This run uses the IHP SG13G2 PDK with a modified .lib file. The gates' delay, capacitance and power values were changed, so the results differ from those of the original IHP SG13G2. The other PDK files (.lef, .gds, wire RC) are unchanged.

$ cat src/rtl/sha2_digest_uart_tx.sv
// SHA-2 digest return path: shifts a latched digest out of the UART TX pin
// as 8N1 frames, most-significant byte first, LSB of each byte first.
module sha2_digest_uart_tx #(
    parameter int CLKS_PER_BIT = 434,
    parameter int DIGEST_BYTES = 32
) (
    input  logic                      clk,
    input  logic                      rst_n,
    input  logic [8*DIGEST_BYTES-1:0] digest,
    input  logic                      start,
    output logic                      busy,
    output logic                      done,
    output logic                      tx
);

    localparam int DW  = 8 * DIGEST_BYTES;
    localparam int BCW = $clog2(CLKS_PER_BIT);
    localparam int BYW = (DIGEST_BYTES > 1) ? $clog2(DIGEST_BYTES) : 1;
    localparam logic [BCW-1:0] BAUD_MAX  = BCW'(CLKS_PER_BIT - 1);
    localparam logic [BYW-1:0] BYTE_LAST = BYW'(DIGEST_BYTES - 1);

    typedef enum logic [1:0] {
        IDLE,
        START_BIT,
        DATA_BITS,
        STOP_BIT
    } state_t;

    state_t         state, state_d;
    logic [BCW-1:0] baud, baud_d;
    logic [2:0]     bit_idx, bit_d;
    logic [BYW-1:0] byte_idx, byte_d;
    logic [DW-1:0]  shreg, sh_d;
    logic [7:0]     cur_byte;
    logic           baud_end;
    logic           tx_d, done_d;

    always_ff @(posedge clk or negedge rst_n) begin
        if (!rst_n) begin
            state    <= IDLE;
            baud     <= '0;
            bit_idx  <= '0;
            byte_idx <= '0;
            shreg    <= '0;
            tx       <= 1'b1;
            done     <= 1'b0;
        end else begin
            state    <= state_d;
            baud     <= baud_d;
            bit_idx  <= bit_d;
            byte_idx <= byte_d;
            shreg    <= sh_d;
            tx       <= tx_d;
            done     <= done_d;
        end
    end

    assign busy     = (state != IDLE);
    assign baud_end = (baud == BAUD_MAX);
    // The byte on the wire always sits in the top 8 bits of the shifter.
    assign cur_byte = sh_d[DW-1 -: 8];

    always_comb begin
        state_d = state;
        baud_d  = baud;
        bit_d   = bit_idx;
        byte_d  = byte_idx;
        sh_d    = shreg;
        done_d  = 1'b0;
        unique case (state)
            IDLE: begin
                if (start) begin
                    state_d = START_BIT;
                    sh_d    = digest;
                    byte_d  = '0;
                    baud_d  = '0;
                end
            end
            START_BIT: begin
                if (baud_end) begin
                    baud_d  = '0;
                    bit_d   = '0;
                    state_d = DATA_BITS;
                end else begin
                    baud_d = baud + 1'b1;
                end
            end
            DATA_BITS: begin
                if (baud_end) begin
                    baud_d = '0;
                    if (bit_idx == 3'd7) begin
                        state_d = STOP_BIT;
                    end else begin
                        bit_d = bit_idx + 3'd1;
                    end
                end else begin
                    baud_d = baud + 1'b1;
                end
            end
            STOP_BIT: begin
                if (baud_end) begin
                    baud_d = '0;
                    if (byte_idx == BYTE_LAST) begin
                        state_d = IDLE;
                        done_d  = 1'b1;
                    end else begin
                        byte_d  = byte_idx + 1'b1;
                        sh_d    = shreg << 8;
                        state_d = START_BIT;
                    end
                end else begin
                    baud_d = baud + 1'b1;
                end
            end
            default: state_d = IDLE;
        endcase
    end

    // tx is registered from the next-state view so the pin never glitches.
    always_comb begin
        tx_d = 1'b1;
        unique case (state_d)
            START_BIT: tx_d = 1'b0;
            DATA_BITS: tx_d = cur_byte[bit_d];
            default:   tx_d = 1'b1;
        endcase
    end

endmodule

$ cat config.mk
export PLATFORM = ihp-sg13g2
export DESIGN_NAME = sha2_digest_uart_tx
export DESIGN_NICKNAME = d
export VERILOG_FILES = /design/src/rtl/sha2_digest_uart_tx.sv
export SDC_FILE = /design/constraint.sdc
export NUM_CORES = 1
export LEC_CHECK = 0
export BUFFER_PORTS_ARGS = -buffer_cell sg13g2_buf_2
export CORE_MARGIN = 24
export CORE_UTILIZATION = 50
export DETAILED_ROUTE_END_ITERATION = 10
export LIB_FILES = /design/modified/sg13g2_stdcell_typ_1p20V_25C.lib
export PLACE_DENSITY = 0.73
export RECOVER_POWER = 25
export SLEW_MARGIN = 40
export SYNTH_ARGS = -nofsm -noshare
export SYNTH_HDL_FRONTEND = slang
export SYNTH_SLANG_ARGS = --single-unit
export TNS_END_PERCENT = 5
$ cat constraint.sdc
create_clock -name clk -period 2.9 [get_ports clk]
set_clock_uncertainty 0.1 [all_clocks]
set_input_delay 0.145 -clock clk [delete_from_list [all_inputs] [get_ports clk]]
set_output_delay 0.145 -clock clk [all_outputs]
set_load 0.05 [all_outputs]
$ cat ihp-sg13g2_excerpts/config.mk
# Excerpt of ihp-sg13g2/config.mk
# The design's config.mk overrides what is set with ?=.
export DONT_USE_CELLS += \
sg13g2_lgcp_1 \
sg13g2_sighold \
sg13g2_slgcp_1 \
sg13g2_dfrbp_2
export MIN_ROUTING_LAYER    ?= Metal2
export MAX_ROUTING_LAYER    ?= Metal5
$ cat ihp-sg13g2_excerpts/tech.lef
# Excerpt of ihp-sg13g2/lef/sg13g2_tech.lef
LAYER Metal1
  TYPE ROUTING ;
  DIRECTION HORIZONTAL ;
  PITCH 0.42 ;
  WIDTH 0.16 ;
END Metal1
LAYER Metal2
  TYPE ROUTING ;
  DIRECTION VERTICAL ;
  PITCH 0.48 ;
  WIDTH 0.20 ;
END Metal2
LAYER Metal3
  TYPE ROUTING ;
  DIRECTION HORIZONTAL ;
  PITCH 0.42 ;
  WIDTH 0.20 ;
END Metal3
LAYER Metal4
  TYPE ROUTING ;
  DIRECTION VERTICAL ;
  PITCH 0.48 ;
  WIDTH 0.20 ;
END Metal4
LAYER Metal5
  TYPE ROUTING ;
  DIRECTION HORIZONTAL ;
  PITCH 0.42 ;
  WIDTH 0.20 ;
END Metal5
# Excerpt of ihp-sg13g2/lef/sg13g2_stdcell.lef
SITE CoreSite
  CLASS CORE ;
  SIZE 0.48 BY 3.78 ;
END CoreSite
$ cat ihp-sg13g2_excerpts/setRC.tcl
# Excerpt of ihp-sg13g2/setRC.tcl
# Resistance in kohm and capacitance in pF, per um of wire. Final timing uses extracted values instead.
set_layer_rc -layer Metal2 -resistance 2.53519E-03 -capacitance 1.69121E-04
set_layer_rc -layer Metal3 -resistance 1.54329E-03 -capacitance 1.82832E-04
set_layer_rc -layer Metal4 -resistance 6.31424E-04 -capacitance 1.66454E-04
set_layer_rc -layer Metal5 -resistance 6.84051E-04 -capacitance 8.57431E-05
set_wire_rc -signal -resistance 2.07259E-03 -capacitance 1.73072E-04
set_wire_rc -clock -resistance 2.48603E-03 -capacitance 1.44812E-04
$ cat ihp-sg13g2_excerpts/modified/cells.lib
/* modified .lib: these are not the original PDK's values */
/* An excerpt, not the whole library; the values are the modified ones that the flow read. Cells:
   for some kinds of gate, the type with the most instances after synthesis (run 1). Some cells of
   the worst setup path after synthesis (run 1) are included. Some of that path's arcs have their
   delay table, with only the index points near the path's slews and loads. Of an arc's conditions,
   only those that set its delay on the path are kept. The other tables are samples, cut to their
   first index points. Everything else is left out. */
/* /design/modified/sg13g2_stdcell_typ_1p20V_25C.lib (modified) */
library (sg13g2_stdcell_typ_1p20V_25C) {
  delay_model : table_lookup;
  capacitive_load_unit (1,pf);
  leakage_power_unit : "1pW";
  time_unit : "1ns";
  voltage_unit : "1V";
  nom_voltage : 1.2;
  power_lut_template (POWER_7x7ds1) {
    variable_1 : input_transition_time;
    variable_2 : total_output_net_capacitance;
  }
  lu_table_template (TIMING_DELAY_7x7ds1) {
    variable_1 : input_net_transition;
    variable_2 : total_output_net_capacitance;
  }
  power_lut_template (passive_POWER_7x1ds1) {
    variable_1 : input_transition_time;
  }
  cell (sg13g2_a22oi_1) {
    area : 10.8486;
    cell_leakage_power : 88.8736;
    pin (Y) {
      direction : "output";
      function : "!((A1*A2)+(B1*B2))";
      timing () {
        related_pin : "B1";
        timing_sense : negative_unate;
        timing_type : combinational;
        when : "(A1 * !A2)";
        cell_fall (TIMING_DELAY_7x7ds1) {
          index_1 ("0.0186, 0.0966, 0.174");
          index_2 ("0.001, 0.0234");
          values ( \
            "0.0432184, 0.145775", \
            "0.0715813, 0.186753", \
            "0.0888246, 0.221492" \
          );
        }
      }
      internal_power () {
        related_pin : "B2";
        rise_power (POWER_7x7ds1) {
          index_1 ("0.0186, 0.0966");
          index_2 ("0.001, 0.0234, 0.039");
          values ( \
            "0.00197188, 0.00215808, 0.00214909", \
            "0.00177009, 0.00198577, 0.00203181" \
          );
        }
      }
    }
    pin (A1) {
      direction : "input";
      capacitance : 0.00356915;
    }
    pin (A2) {
      direction : "input";
      capacitance : 0.00356004;
    }
    pin (B1) {
      direction : "input";
      capacitance : 0.00349355;
    }
    pin (B2) {
      direction : "input";
      capacitance : 0.0034677;
    }
  }
  cell (sg13g2_and2_1) {
    area : 9.072;
    cell_leakage_power : 78.4377;
    pin (X) {
      direction : "output";
      function : "(A*B)";
      timing () {
        related_pin : "A";
        timing_sense : positive_unate;
        timing_type : combinational;
        cell_rise (TIMING_DELAY_7x7ds1) {
          index_1 ("0.0186, 0.0966, 0.174");
          index_2 ("0.001, 0.0234");
          values ( \
            "0.0576788, 0.117521", \
            "0.0856839, 0.146373", \
            "0.104062, 0.16547" \
          );
        }
      }
    }
    pin (A) {
      direction : "input";
      capacitance : 0.00256799;
    }
    pin (B) {
      direction : "input";
      capacitance : 0.00256148;
    }
  }
  cell (sg13g2_buf_1) {
    area : 7.2576;
    cell_leakage_power : 92.6663;
    pin (X) {
      direction : "output";
      function : "A";
      timing () {
        related_pin : "A";
        timing_sense : positive_unate;
        timing_type : combinational;
        cell_rise (TIMING_DELAY_7x7ds1) {
          index_1 ("0.0966, 0.174");
          index_2 ("0.001, 0.0234, 0.039");
          values ( \
            "0.0597415, 0.107444, 0.13887", \
            "0.0747274, 0.122961, 0.154327" \
          );
        }
      }
    }
    pin (A) {
      direction : "input";
      capacitance : 0.00217285;
    }
  }
  cell (sg13g2_dfrbpq_1) {
    area : 48.9888;
    cell_leakage_power : 342.046;
    pin (Q) {
      direction : "output";
      function : "IQ";
      timing () {
        related_pin : "CLK";
        timing_sense : non_unate;
        timing_type : rising_edge;
        cell_fall (TIMING_DELAY_7x7ds1) {
          index_1 ("0.0186, 0.0966");
          index_2 ("0.001, 0.0234");
          values ( \
            "0.155828, 0.211209", \
            "0.193813, 0.249322" \
          );
        }
      }
    }
    pin (CLK) {
      direction : "input";
      capacitance : 0.00312974;
      internal_power () {
        rise_power (passive_POWER_7x1ds1) {
          index_1 ("0.0186, 0.0966, 0.174");
          values ( \
            "0.00751182, 0.00724914, 0.00726709" \
          );
        }
      }
    }
    pin (D) {
      direction : "input";
      capacitance : 0.00160417;
    }
    pin (RESET_B) {
      direction : "input";
      capacitance : 0.00574793;
    }
    ff (IQ,IQN) {
      clear : "RESET_B'";
      clocked_on : "CLK";
      next_state : "D";
    }
  }
  cell (sg13g2_inv_1) {
    area : 5.4432;
    cell_leakage_power : 35.2818;
    pin (Y) {
      direction : "output";
      function : "!(A)";
      timing () {
        related_pin : "A";
        timing_sense : negative_unate;
        timing_type : combinational;
        cell_rise (TIMING_DELAY_7x7ds1) {
          index_1 ("0.0186, 0.0966");
          index_2 ("0.001, 0.0234, 0.039");
          values ( \
            "0.0160405, 0.0662196, 0.0999469", \
            "0.0310701, 0.0993556, 0.134427" \
          );
        }
      }
    }
    pin (A) {
      direction : "input";
      capacitance : 0.00375636;
    }
  }
  cell (sg13g2_mux2_1) {
    area : 18.144;
    cell_leakage_power : 231.559;
    pin (X) {
      direction : "output";
      function : "(!S*A0)+(S*A1)";
      timing () {
        related_pin : "A1";
        timing_sense : positive_unate;
        timing_type : combinational;
        cell_fall (TIMING_DELAY_7x7ds1) {
          index_1 ("0.0186, 0.0966");
          index_2 ("0.001, 0.0234, 0.039");
          values ( \
            "0.0989334, 0.175203, 0.213471", \
            "0.131249, 0.208526, 0.246992" \
          );
        }
      }
    }
    pin (A0) {
      direction : "input";
      capacitance : 0.00305861;
    }
    pin (A1) {
      direction : "input";
      capacitance : 0.00317307;
    }
    pin (S) {
      direction : "input";
      capacitance : 0.00555534;
    }
  }
  cell (sg13g2_nand2_1) {
    area : 7.2576;
    cell_leakage_power : 50.3723;
    pin (Y) {
      direction : "output";
      function : "!(A*B)";
      internal_power () {
        related_pin : "B";
        rise_power (POWER_7x7ds1) {
          index_1 ("0.0186, 0.0966");
          index_2 ("0.001, 0.0234");
          values ( \
            "0.00147698, 0.00158869", \
            "0.00136147, 0.00148561" \
          );
        }
      }
    }
    pin (A) {
      direction : "input";
      capacitance : 0.00357855;
    }
    pin (B) {
      direction : "input";
      capacitance : 0.00369287;
    }
  }
  cell (sg13g2_nand2b_2) {
    area : 14.5152;
    pin (Y) {
      direction : "output";
      function : "!(!A_N*B)";
      timing () {
        related_pin : "A_N";
        timing_sense : positive_unate;
        timing_type : combinational;
        cell_fall (TIMING_DELAY_7x7ds1) {
          index_1 ("0.0186, 0.0966");
          index_2 ("0.001, 0.0468");
          values ( \
            "0.0943192, 0.210821", \
            "0.137073, 0.253827" \
          );
        }
      }
    }
    pin (A_N) {
      direction : "input";
      capacitance : 0.0027276;
    }
    pin (B) {
      direction : "input";
      capacitance : 0.00696342;
    }
  }
  cell (sg13g2_nor2_1) {
    area : 7.2576;
    cell_leakage_power : 88.7281;
    pin (Y) {
      direction : "output";
      function : "!(A+B)";
    }
    pin (A) {
      direction : "input";
      capacitance : 0.003588;
    }
    pin (B) {
      direction : "input";
      capacitance : 0.00344449;
    }
  }
  cell (sg13g2_nor2b_1) {
    area : 9.072;
    pin (Y) {
      direction : "output";
      function : "!(A+!B_N)";
      timing () {
        related_pin : "B_N";
        timing_sense : positive_unate;
        timing_type : combinational;
        cell_fall (TIMING_DELAY_7x7ds1) {
          index_1 ("0.0186, 0.0966, 0.174");
          index_2 ("0.001, 0.0234");
          values ( \
            "0.0536251, 0.102756", \
            "0.0840147, 0.13422", \
            "0.102879, 0.153977" \
          );
        }
      }
    }
    pin (A) {
      direction : "input";
      capacitance : 0.00344971;
    }
    pin (B_N) {
      direction : "input";
      capacitance : 0.0026738;
    }
  }
  cell (sg13g2_o21ai_1) {
    area : 9.072;
    cell_leakage_power : 106.378;
    pin (Y) {
      direction : "output";
      function : "!((A1+A2)*B1)";
      timing () {
        related_pin : "A1";
        timing_sense : negative_unate;
        timing_type : combinational;
        cell_rise (TIMING_DELAY_7x7ds1) {
          index_1 ("0.0186, 0.0966");
          index_2 ("0.001, 0.0234");
          values ( \
            "0.0728572, 0.243753", \
            "0.10393, 0.279075" \
          );
        }
      }
    }
    pin (A1) {
      direction : "input";
      capacitance : 0.00414701;
    }
    pin (A2) {
      direction : "input";
      capacitance : 0.00410894;
    }
    pin (B1) {
      direction : "input";
      capacitance : 0.00394784;
    }
  }
  cell (sg13g2_or3_1) {
    area : 12.7008;
    cell_leakage_power : 102.415;
    pin (X) {
      direction : "output";
      function : "(A+B+C)";
      timing () {
        related_pin : "B";
        timing_sense : positive_unate;
        timing_type : combinational;
        cell_fall (TIMING_DELAY_7x7ds1) {
          index_1 ("0.0186, 0.0966");
          index_2 ("0.001, 0.0234");
          values ( \
            "0.101205, 0.160444", \
            "0.123455, 0.182906" \
          );
        }
      }
    }
    pin (A) {
      direction : "input";
      capacitance : 0.00230886;
    }
    pin (B) {
      direction : "input";
      capacitance : 0.00224959;
    }
    pin (C) {
      direction : "input";
      capacitance : 0.00213874;
    }
  }
  cell (sg13g2_xor2_1) {
    area : 14.5152;
    cell_leakage_power : 109.042;
    pin (X) {
      direction : "output";
      function : "(A^B)";
      timing () {
        related_pin : "A";
        timing_sense : non_unate;
        timing_type : combinational;
        cell_rise (TIMING_DELAY_7x7ds1) {
          index_1 ("0.0186, 0.0966");
          index_2 ("0.001, 0.0234");
          values ( \
            "0.0581389, 0.18876", \
            "0.0864662, 0.221529" \
          );
        }
      }
    }
    pin (A) {
      direction : "input";
      capacitance : 0.00614744;
    }
    pin (B) {
      direction : "input";
      capacitance : 0.0054951;
    }
  }
}
# results with the modified .lib
**The excerpt's cells in the synthesized netlist (run 1)**

Cells by type:

| cell | number | total area (µm²) |
|---|---|---|
| nand2_1 | 513 | 3723.1 |
| dfrbpq_1 | 277 | 13569.9 |
| a22oi_1 | 244 | 2647.1 |
| buf_1 | 94 | 682.2 |
| o21ai_1 | 28 | 254.0 |
| nor2_1 | 18 | 130.6 |
| inv_1 | 14 | 76.2 |
| and2_1 | 6 | 54.4 |
| mux2_1 | 3 | 54.4 |
| xor2_1 | 3 | 43.5 |
| nor2b_1 | 3 | 27.2 |
| nand2b_2 | 2 | 29.0 |
| or3_1 | 2 | 25.4 |
| types not in the excerpt (16) | 57 | 653.2 |
| all cells | 1264 | 21970.4 |

**Worst setup path after synthesis (run 1), arc by arc**

No wires, ideal clock.

- Path kind: register to register
- Clock arrival at the launching flip-flop: 0.0000 ns

Arc by arc:

| cell | arc | edge in and out | slew at the input (ns) | load (pF) | cell delay (ns) |
|---|---|---|---|---|---|
| dfrbpq_1 | CLK to Q | rise to fall | 0.0000 | 0.0161 | 0.1840 |
| nand2b_2 | A_N to Y | fall to fall | 0.0583 | 0.0130 | 0.1467 |
| or3_1 | B to X | fall to fall | 0.0608 | 0.0021 | 0.1163 |
| buf_1 | A to X | fall to fall | 0.0254 | 0.0240 | 0.0808 |
| nor4_2 | C to Y | fall to rise | 0.0588 | 0.0094 | 0.1404 |
| buf_1 | A to X | rise to rise | 0.1298 | 0.0352 | 0.1379 |
| a22oi_1 | B1 to Y | rise to fall | 0.1093 | 0.0026 | 0.0830 |
| nor2b_1 | B_N to Y | fall to fall | 0.0574 | 0.0068 | 0.0815 |
| mux4_1 | A3 to X | fall to fall | 0.0369 | 0.0031 | 0.1902 |
| mux2_1 | A1 to X | fall to fall | 0.0401 | 0.0031 | 0.1151 |
| a21o_1 | A1 to X | fall to fall | 0.0377 | 0.0016 | 0.1112 |

- Data arrival time: 1.3873 ns
- Required time: 2.6787 ns
- Path slack: 1.2914 ns

# results with the modified .lib
==> impl_results.md, run 1 <==
* Run status: finished, final reports clean
* CTS sink cnt at 277
* Vias per inst at roughly 6.2
* Syn_nets at 1523
* Die Width at 258 microns
* Setup TNS Final at 0 ps
* Synthesized netlist cell count at 1264
* Post-CTS sizing at 0
* Yosys reg bits at 277
* Achievable Freq at between 400 and 500 MHz
* Rel. slew slack at 85.2%
* Antenna violation net count after detailed routing at 0
* Area of the multi-input gates at ~7600 sq um
* Mapped Area at 22000 sq um
* Period minus WS final at approximately 2100 ps
* Die height at about 260 microns
* Total track usage at 9.54%
* Pins over their fanout limit at 0
* # port buffers at approximately 260
* Max cap viols at 0
* Hold Violations, Final at 0
* Final max-slew violation count at 0
* Worst IR drop on VDD at 5.62 mV
* Share of cells above drive strength 1 at 19.1%
* Global-route wire length before repair at 73800 microns
* Worst endpoint required time at between 2000 and 3000 ps
* I/O pins at around 260
* Crit path kind: reg2reg
* Final core utilization at between 60% and 70%
* Post-Route WL at 49500 microns
* Metal2 Use GR at 23.2%
* Metal3 global-route usage at 15.7%
* CTS tree: built
* Setup WS post-layout at between 700 and 800 ps
* HPWL Detailed at 39600 microns
* Fin crit share at 73.3%
* Core area at 42700 sq um
* Number of antenna violations at the first check in global routing at 0
* Most common cell after layout, fill and taps aside: nand2_1
* Metal4 routed WL at just under 1000 microns
* Largest net degree at the start of global routing at 9
* Grt peak-use layer: Metal2
* Num tapcells at 0
* Reg area at 13600 sq um
* Placement row count at 54
* Hold buffers post-CTS at 5
* Startpoint types: flop
* N_diodes at 0
* Register area share after synthesis at 61.8%
* Critical Path End Type: flop
* Yosys warns at 1
* Residual DRC at 0
* Area Overhead vs Synth at 22.7%
* Vias in the first global route at 10.8k
* Clock Tree Root: buf_8
* Drt pass-1 iters at 4
* Vias at 10.3k
* Routed wl Metal3 at about 23000 microns
* Yosys cell types at 29
* Worst-margin pin slew at 370 ps
* Clk slew on worst S/H paths at 20 ps
* Clock Latency Late Sink at 200 ps
* Setup Viol. Count Final at 0
* Full die area at 66400 sq um
* CTS max path bufs at 3
* Syn_area_per_cell at 17.4 sq um
* CTS buffer count at 44
* RSZ-0062 raised after global routing: no
* Post CTS Setup Buffer Count at 0
* Wl on Metal2 at between 20000 and 30000 microns
* Total grt overflow at 0
* Nets at 1906
* Wirelength per Cell at 30.0 microns
* PD cells at approximately 220 nW/um^2
* RD Place Congestion at 0.581
* Most frequent cells in the layout: nand2_1, dfrbpq_1, buf_2, a22oi_1, buf_1
* Hold Path Class: in2reg
* Critical path fanouts, max at 8
* Dpl ws at 813 ps
* CP arrival at 2100 ps
* P_leak at 0.882 uW
* Initial core utilization at 51.5%
* Layout fillers at 2152
* 1st-iter DRT viols at 600
* CTS H-tree depth at 3
* Metal4 layer usage reported by global route at 0.0525%
-- worst max-delay path, stage by stage, from the launching register on --
cell and delay [ps]:
dfrbpq_1 200, nand2b_2 160, or3_1 190, nor4_2 280, buf_1 170, buf_1 120
buf_1 110, buf_1 110, buf_1 110, buf_1 120, buf_1 150, a22oi_1 110
nand2_1 60
-- cell families (layout without fill, tap and decap cells) --
family,after synthesis,count (layout),synth area share (%)
flops,277,277,61.8
buf+inv,114,501,3.75
simple gates,581,581,20.0
compound gates,285,285,13.9
mux,4,4,0.421
xor+xnor,3,3,0.198
-- final cells by class --
class                   count  area share (%)
flip-flops and latches    277            50.3
multi-input cells         873            28.1
repair buffers            437            13.7
inverters                  14           0.283
clock buffers              50            7.60
-- registers in the layout, summed over array words and instances (netlist names) --
signal	flops
state	2
tx	1
shreg	256
done	1
baud	9
byte_idx	5
bit_idx	3
-- cell usage after synthesis (all sizes together) --
| master | count | share of area, % |
|---|---|---|
| nor2b | 3 | 0.12 |
| and4 | 1 | 0.066 |
| mux2 | 3 | 0.25 |
| xor2 | 3 | 0.20 |
| or3 | 2 | 0.12 |
| a22oi | 244 | 12 |
| mux4 | 1 | 0.17 |
| and2 | 6 | 0.25 |
| nor3 | 6 | 0.31 |
| nand2b | 5 | 0.26 |
| dfrbpq | 277 | 62 |
| a21o | 3 | 0.17 |
| nand3 | 12 | 0.50 |
| a21oi | 7 | 0.29 |
| nor2 | 18 | 0.59 |
| nor4 | 1 | 0.099 |
| nand4 | 4 | 0.20 |
| or2 | 2 | 0.083 |
| a221oi | 3 | 0.20 |
| o21ai | 28 | 1.2 |
| buf | 100 | 3.4 |
| and3 | 2 | 0.12 |
| inv | 14 | 0.35 |
| nand2 | 513 | 17 |
| nand3b | 6 | 0.35 |
-- power by group --
part           switching (uW)  internal, uW  total [uW]
registers                   0          3490        3490
clock network            1150          1200        2350
logic                     106          52.6         159
-- final timing paths --
| kind | slack [ps] | depth (start not counted) | from | end |
|---|---|---|---|---|
| hold / removal | 20 | 3 | digest[1] | shreg[1]$_DFFE_PN0P_ |
| setup reg to reg | 780 | 12 | baud[1]$_DFFE_PN0P_ | shreg[147]$_DFFE_PN0P_ |
| min in group asynchronous | 150 | 1 | rst_n | shreg[19]$_DFFE_PN0P_ |
| max in group asynchronous | 1740 | 6 | rst_n | shreg[140]$_DFFE_PN0P_ |
| setup / recovery | 780 | 12 | baud[1]$_DFFE_PN0P_ | shreg[147]$_DFFE_PN0P_ |
| hold reg to reg | 200 | 2 | shreg[167]$_DFFE_PN0P_ | shreg[167]$_DFFE_PN0P_ |
-- stage by stage --
step / instances / area [sq um] / power, uW / hold WS, ps
after floorplan: 1264 / 22000 / 3520 / 143
after global placement: 1596 / 24800 / 3670 / 198
after detailed placement: 1596 / 24800 / 3670 / 202
after CTS: 1651 / 27000 / 6030 / 2.28
after global routing: 1651 / 27000 / 6180 / 15.5
final: 1651 / 27000 / 6000 / 23.6
-- per-layer routing --
metal | vias to the layer above | share of wire [%]
Metal1 | 5367 | -
Metal2 | 4723 | 52
Metal3 | 177 | 46
Metal4 | 2 | 2.0
Metal5 | - | 0.030
Note: power is estimated with default switching activity, not from simulation.
==> run 2: changes to the inputs <==
- clock period: 2.9 -> 2.2 ns (I/O delays scaled with it)
# results with the modified .lib
==> run 2 against run 1 <==
- via count rose by 4.5%
- fmax up 10%
- register-to-register slack worse by 500 ps
- hold slack got worse by 5.8 ps
- clock-buffer cell count unchanged
- sequential power is 32% higher
- critical path depth shrank 2
- design area rose by 5.1%
- routed wire length rose by 3.1%
- die area unchanged
- sequential share of layout area fell by 2.4 points
- clock power grew 31%
==> impl_results.md, run 2 (synthesized netlist as in run 1, its figures left out) <==
* Run status: finished, final reports clean
* Total track usage at 9.82% (+0.28 points)
* Post CTS Setup Buffer Count at 0 (unchanged)
* PD cells at 281 nW/um^2 (+26%)
* Post-Route WL at 51000 microns (+3.1%)
* Largest net degree at the start of global routing at 9 (unchanged)
* Reg with most FFs: shreg
* Most common cell after layout, fill and taps aside: nand2_1
* Fin crit share at 87.6% (+14 points)
* Max FFs per register at 256 (unchanged)
* Share of cells above drive strength 1 at 18.5% (-0.65 points)
* Clk slew on worst S/H paths at 20 ps (about the same)
* 1st-iter DRT viols at 573 (-4.5%)
* Global-route wire length before repair at 76800 microns (+4.0%)
* Pins over their fanout limit at 0 (unchanged)
* CTS sink cnt at 277 (unchanged)
* Antenna violation net count after detailed routing at 0 (unchanged)
* Critical path fanouts, max at 8 (unchanged)
* Setup Viol. Count Final at 0 (unchanged)
* # port buffers at 261 (unchanged)
* CP cell instances: nand2b_2, or3_1, nor4_2, buf_1, buf_2, buf_2, buf_1, buf_1, a22oi_1, nand2_1
* Worst endpoint required time at 2180 ps (-700 ps)
* Vias at 10.7k (+4.5%)
* Worst path slowest cell: nor4_2
* Post-Place Cells at 1599 (+0.19%)
* Layout fillers at 1979 (-8.0%)
* Residual DRC at 0 (unchanged)
* CTS H-tree depth at 3 (unchanged)
* Clock Latency Late Sink at 200 ps (about the same)
* Rel. slew slack at 85.9% (+0.63 points)
* CTS tree: built
* CTS max path bufs at 3 (unchanged)
* Clock Tree Root: buf_8
* Placement row count at 54 (unchanged)
* Achievable Freq at 519 MHz (+10%)
* Setup TNS Final at 0 ps (unchanged)
* Initial core utilization at 51.5% (unchanged)
* Period minus WS final at 1930 ps (-198 ps)
* Hold Path Class: in2reg
* Largest registers: shreg (256), baud (9), byte_idx (5)
* Full die area at 66400 sq um (unchanged)
* Max cap viols at 0 (unchanged)
* Vias per inst at 6.18 (-0.61%)
* Post-CTS sizing at 0 (unchanged)
* Metal4 routed WL at 1240 microns (+25%)
* Num tapcells at 0 (unchanged)
* HPWL Detailed at 39800 microns (+0.48%)
* Hold Violations, Final at 0 (unchanged)
* Crit path kind: reg2reg
* Drt pass-1 iters at 4 (unchanged)
* Critical Path End Type: flop
* Most frequent cells in the layout: nand2_1, dfrbpq_1, buf_2, a22oi_1, buf_1
* I/O pins at 262 (unchanged)
* Vias in the first global route at 11.2k (+3.7%)
* Worst IR drop on VDD at 10.1 mV (+79%)
* Total grt overflow at 0 (unchanged)
* Final max-slew violation count at 0 (unchanged)
* Hold buffers post-CTS at 83 (+78)
* P_leak at 0.858 uW (-2.8%)
* Worst hold slack at 17.7 ps (-5.84 ps)
* CTS buffer count at 44 (unchanged)
* RSZ-0062 raised after global routing: no
* Nets at 1991 (+4.5%)
* Overall power at 7950 uW (+32%)
* Die Width at 258 microns (unchanged)
* Wl on Metal2 at 27100 microns (+4.7%)
* Critical path's largest stage delay at 240 ps (-40 ps)
* Worst-margin pin slew at 354 ps (-15.9 ps)
* Number of antenna violations at the first check in global routing at 0 (unchanged)
* Die height at 258 microns (unchanged)
* Wirelength per Cell at 29.4 microns (-1.9%)
* CP arrival at 1900 ps (-200 ps)
* RD Place Congestion at 0.583 (+0.34%)
* N_diodes at 0 (unchanged)
* Final non-filler cell total at 1736 (+5.1%)
* Routed wl Metal3 at 22700 microns (+0.45%)
* Final core utilization at 66.3% (+3.2 points)
* Area Overhead vs Synth at 28.9%
* Startpoint types: flop
* Most used cell, CP: buf_1
* Core area at 42700 sq um (unchanged)
==> run 2: changes by cell type in the layout (fill, tap and decap cells not counted), sizes merged <==
cell	delta
buf	+3
dlygate4sd3	+82
==> run 2: per-layer routing <==
layer   share of wire (%)  GRT usage (%)
Metal2                 53           24.1
Metal3                 45           15.9
Metal4                2.4         0.0787
Metal5                  0              0
==> run 2: layout make-up <==
cell class / count / area [sq um] / area share (%)
timing repair buffer: 522 / 5060 / 17.9
multi-input combinational: 873 / 7590 / 26.8
inverter: 14 / 76.2 / 0.269
clock buffer: 50 / 2050 / 7.23
sequential: 277 / 13600 / 47.9
==> run 2: stage by stage <==
stage,setup slack (ps),area [sq um]
global route,124,28300
floorplan,591,22000
detailed placement,295,24900
global placement,355,24900
CTS,283,28300
finish,274,28300
==> run 2: final timing paths <==
check                                    endpoint  slack [ps]  depth (start not counted)                    from
max in group asynchronous  shreg[190]$_DFFE_PN0P_        1130                          5                   rst_n
hold reg to reg            shreg[237]$_DFFE_PN0P_         210                          2  shreg[237]$_DFFE_PN0P_
setup / recovery           shreg[243]$_DFFE_PN0P_         270                         10     baud[1]$_DFFE_PN0P_
min in group asynchronous   shreg[84]$_DFFE_PN0P_         130                          1                   rst_n
setup reg to reg           shreg[243]$_DFFE_PN0P_         270                         10     baud[1]$_DFFE_PN0P_
hold / removal              shreg[91]$_DFFE_PN0P_          20                          3              digest[91]
==> run 2: report_power, final <==
group | internal (uW) | switching (uW)
clock | 1580 | 1500
sequential | 4610 | 0
combinational | 111 | 153
==> run 2: critical path: cells and delay by family (launching register included) <==
kind	cells	cell delay, ps
buffers and inverters	5	720
flip-flops	1	210
AND/OR/NAND/NOR	4	650
AO/OA/AOI/OAI	1	120
==> run 3: changes to the inputs <==
- CORE_ASPECT_RATIO: not set -> 0.8
# results with the modified .lib
==> run 3 against run 2 <==
- final cell count is 1.5% higher
- die area is 0.19% higher
- flip-flop and latch count stayed put
- critical path depth is 2 higher
- combinational power is 9.1% higher
==> impl_results.md, run 3 (synthesized netlist as in run 1, its figures left out) <==
* I/O pins at 262 (unchanged)
* CTS sink cnt at 277 (unchanged)
* Crit path kind: reg2reg
* Nets at 2017 (+1.3%)
* Worst hold slack at 4.32 ps (-13.4 ps)
* # port buffers at 261 (unchanged)
* Clock Latency Late Sink at 210 ps (about the same)
* Max FFs per register at 256 (unchanged)
* Routed wl Metal3 at 24400 microns (+7.4%)
* Wl on Metal2 at 27700 microns (+2.2%)
* Worst-margin pin slew at 382 ps (+27.4 ps)
* CTS H-tree depth at 3 (unchanged)
* Hold Path Class: in2reg
* CTS max path bufs at 3 (unchanged)
* Wirelength per Cell at 30.9 microns (+5.0%)
* Reg with most FFs: shreg
* Die height at 236 microns (-8.6%)
* Most common cell after layout, fill and taps aside: nand2_1
* N_diodes at 0 (unchanged)
* Antenna violation net count after detailed routing at 0 (unchanged)
* Achievable Freq at 485 MHz (-6.5%)
* Metal4 routed WL at 2230 microns (+80%)
* CP arrival at 2050 ps (+150 ps)
* Total track usage at 10.4% (+0.61 points)
* CTS tree: built
* Grt peak-use layer: Metal2
* Num tapcells at 0 (unchanged)
* Largest registers: shreg (256), baud (9), byte_idx (5)
* Metal3 global-route usage at 16.9% (+0.99 points)
* Worst endpoint required time at 2190 ps (about the same)
* CTS buffer count at 44 (unchanged)
* PD cells at 279 nW/um^2 (-0.47%)
* Post CTS Setup Buffer Count at 0 (unchanged)
* Startpoint types: flop
* Critical Path Start: baud[1]$_DFFE_PN0P_
* RSZ-0062 raised after global routing: no
* Initial core utilization at 51.7% (+0.26 points)
* Post-Place Cells at 1604 (+0.31%)
* P_leak at 0.831 uW (-3.1%)
* Residual DRC at 0 (unchanged)
* Post-Route WL at 54400 microns (+6.5%)
* Final non-filler cell total at 1762 (+1.5%)
* Reg-to-reg startpoint: baud[1]$_DFFE_PN0P_
* Rel. slew slack at 84.8% (-1.1 points)
* Vias per inst at 6.41 (+3.7%)
* Total grt overflow at 0 (unchanged)
* Metal2 Use GR at 25.5% (+1.4 points)
* Vias in the first global route at 11.5k (+3.0%)
* Clk slew on worst S/H paths at 20 ps (about the same)
* Die Width at 282 microns (+9.6%)
* Global-route wire length before repair at 81300 microns (+5.9%)
* Period minus WS final at 2060 ps (+134 ps)
* Vias at 11.3k (+5.2%)
* Area Overhead vs Synth at 30.7%
* Critical Path End Type: flop
* Largest net degree at the start of global routing at 9 (unchanged)
* 1st-iter DRT viols at 782 (+36%)
* Run status: finished, final reports clean
* Final max-slew violation count at 0 (unchanged)
* Clock Tree Root: buf_8
* Max cap viols at 0 (unchanged)
* Fin crit share at 93.7% (+6.1 points)
* Most frequent cells in the layout: nand2_1, dfrbpq_1, buf_2, a22oi_1, buf_1
* HPWL Detailed at 41100 microns (+3.4%)
* Worst IR drop on VDD at 3.74 mV (-63%)
* Metal4 layer usage reported by global route at 0.260% (+0.18 points)
* Setup Viol. Count Final at 0 (unchanged)
* Critical path fanouts, max at 8 (unchanged)
* Setup TNS Final at 0 ps (unchanged)
* RD Place Congestion at 0.579 (-0.77%)
* Pins over their fanout limit at 0 (unchanged)
* Placement row count at 48 (-11%)
* Share of cells above drive strength 1 at 18.5% (about the same)
* Full die area at 66500 sq um (+0.19%)
* Hold Violations, Final at 0 (unchanged)
* Core area at 42500 sq um (-0.51%)
* Drt pass-1 iters at 5 (+1)
* Number of antenna violations at the first check in global routing at 0 (unchanged)
* Hold_sp: digest[0]
run 3: path summary, 6_finish.rpt:
path                                          end  slack [ps]  cells past startpoint
setup / recovery           shreg[123]$_DFFE_PN0P_         140                     12
hold / removal               shreg[0]$_DFFE_PN0P_           4                      3
setup reg to reg           shreg[123]$_DFFE_PN0P_         140                     12
hold reg to reg            shreg[193]$_DFFE_PN0P_         210                      2
max in group asynchronous  shreg[209]$_DFFE_PN0P_        1140                      5
min in group asynchronous  shreg[142]$_DFFE_PN0P_         140                      1
run 3: area by class of cell:
type	count	area, sq um
Clock buffer	50	2050
Fill cell	1951	13800
Timing Repair Buffer	548	5450
Inverter	14	76.2
Sequential cell	277	13600
Multi-Input combinational cell	873	7590
run 3: stage by stage:
stage	cell area (sq um)	power [uW]	utilization [%]	worst slack (ps)
final	28700	8020	67.6	139
after global routing	28700	8240	67.6	20.1
after CTS	28600	8030	67.4	164
after detailed placement	24900	4840	58.6	180
after global placement	24900	4840	58.6	252
after floorplan	22000	4640	-	591
run 3: timing repair:
action                                 4_1_cts  5_1_grt
hold buffers                               102        6
setup endpoints to repair                    0        2
resized for setup                            0        1
endpoints found under the hold margin      102        6
run 3: per-layer routing:
layer | share of wire (%) | vias up
Metal4 | 4.1 | 8
Metal2 | 51 | 5303
Metal1 | - | 5572
Metal5 | 0.12 | -
Metal3 | 45 | 411
run 3: worst max-delay path: stages, from the launching register on:
cell      delay [ps]
dfrbpq_1         200
nand2b_2         170
or3_1            200
nor4_2           170
buf_1            150
buf_1            150
buf_2            120
buf_1            110
buf_1            120
buf_1            140
buf_1            150
a22oi_1          110
nand2_1           50
run 3: power breakdown:
group / internal, uW / switching [uW] / total, uW
sequential: 4610 / 0 / 4610
clock: 1580 / 1550 / 3130
combinational: 121 / 166 / 288
total: 6300 / 1720 / 8020
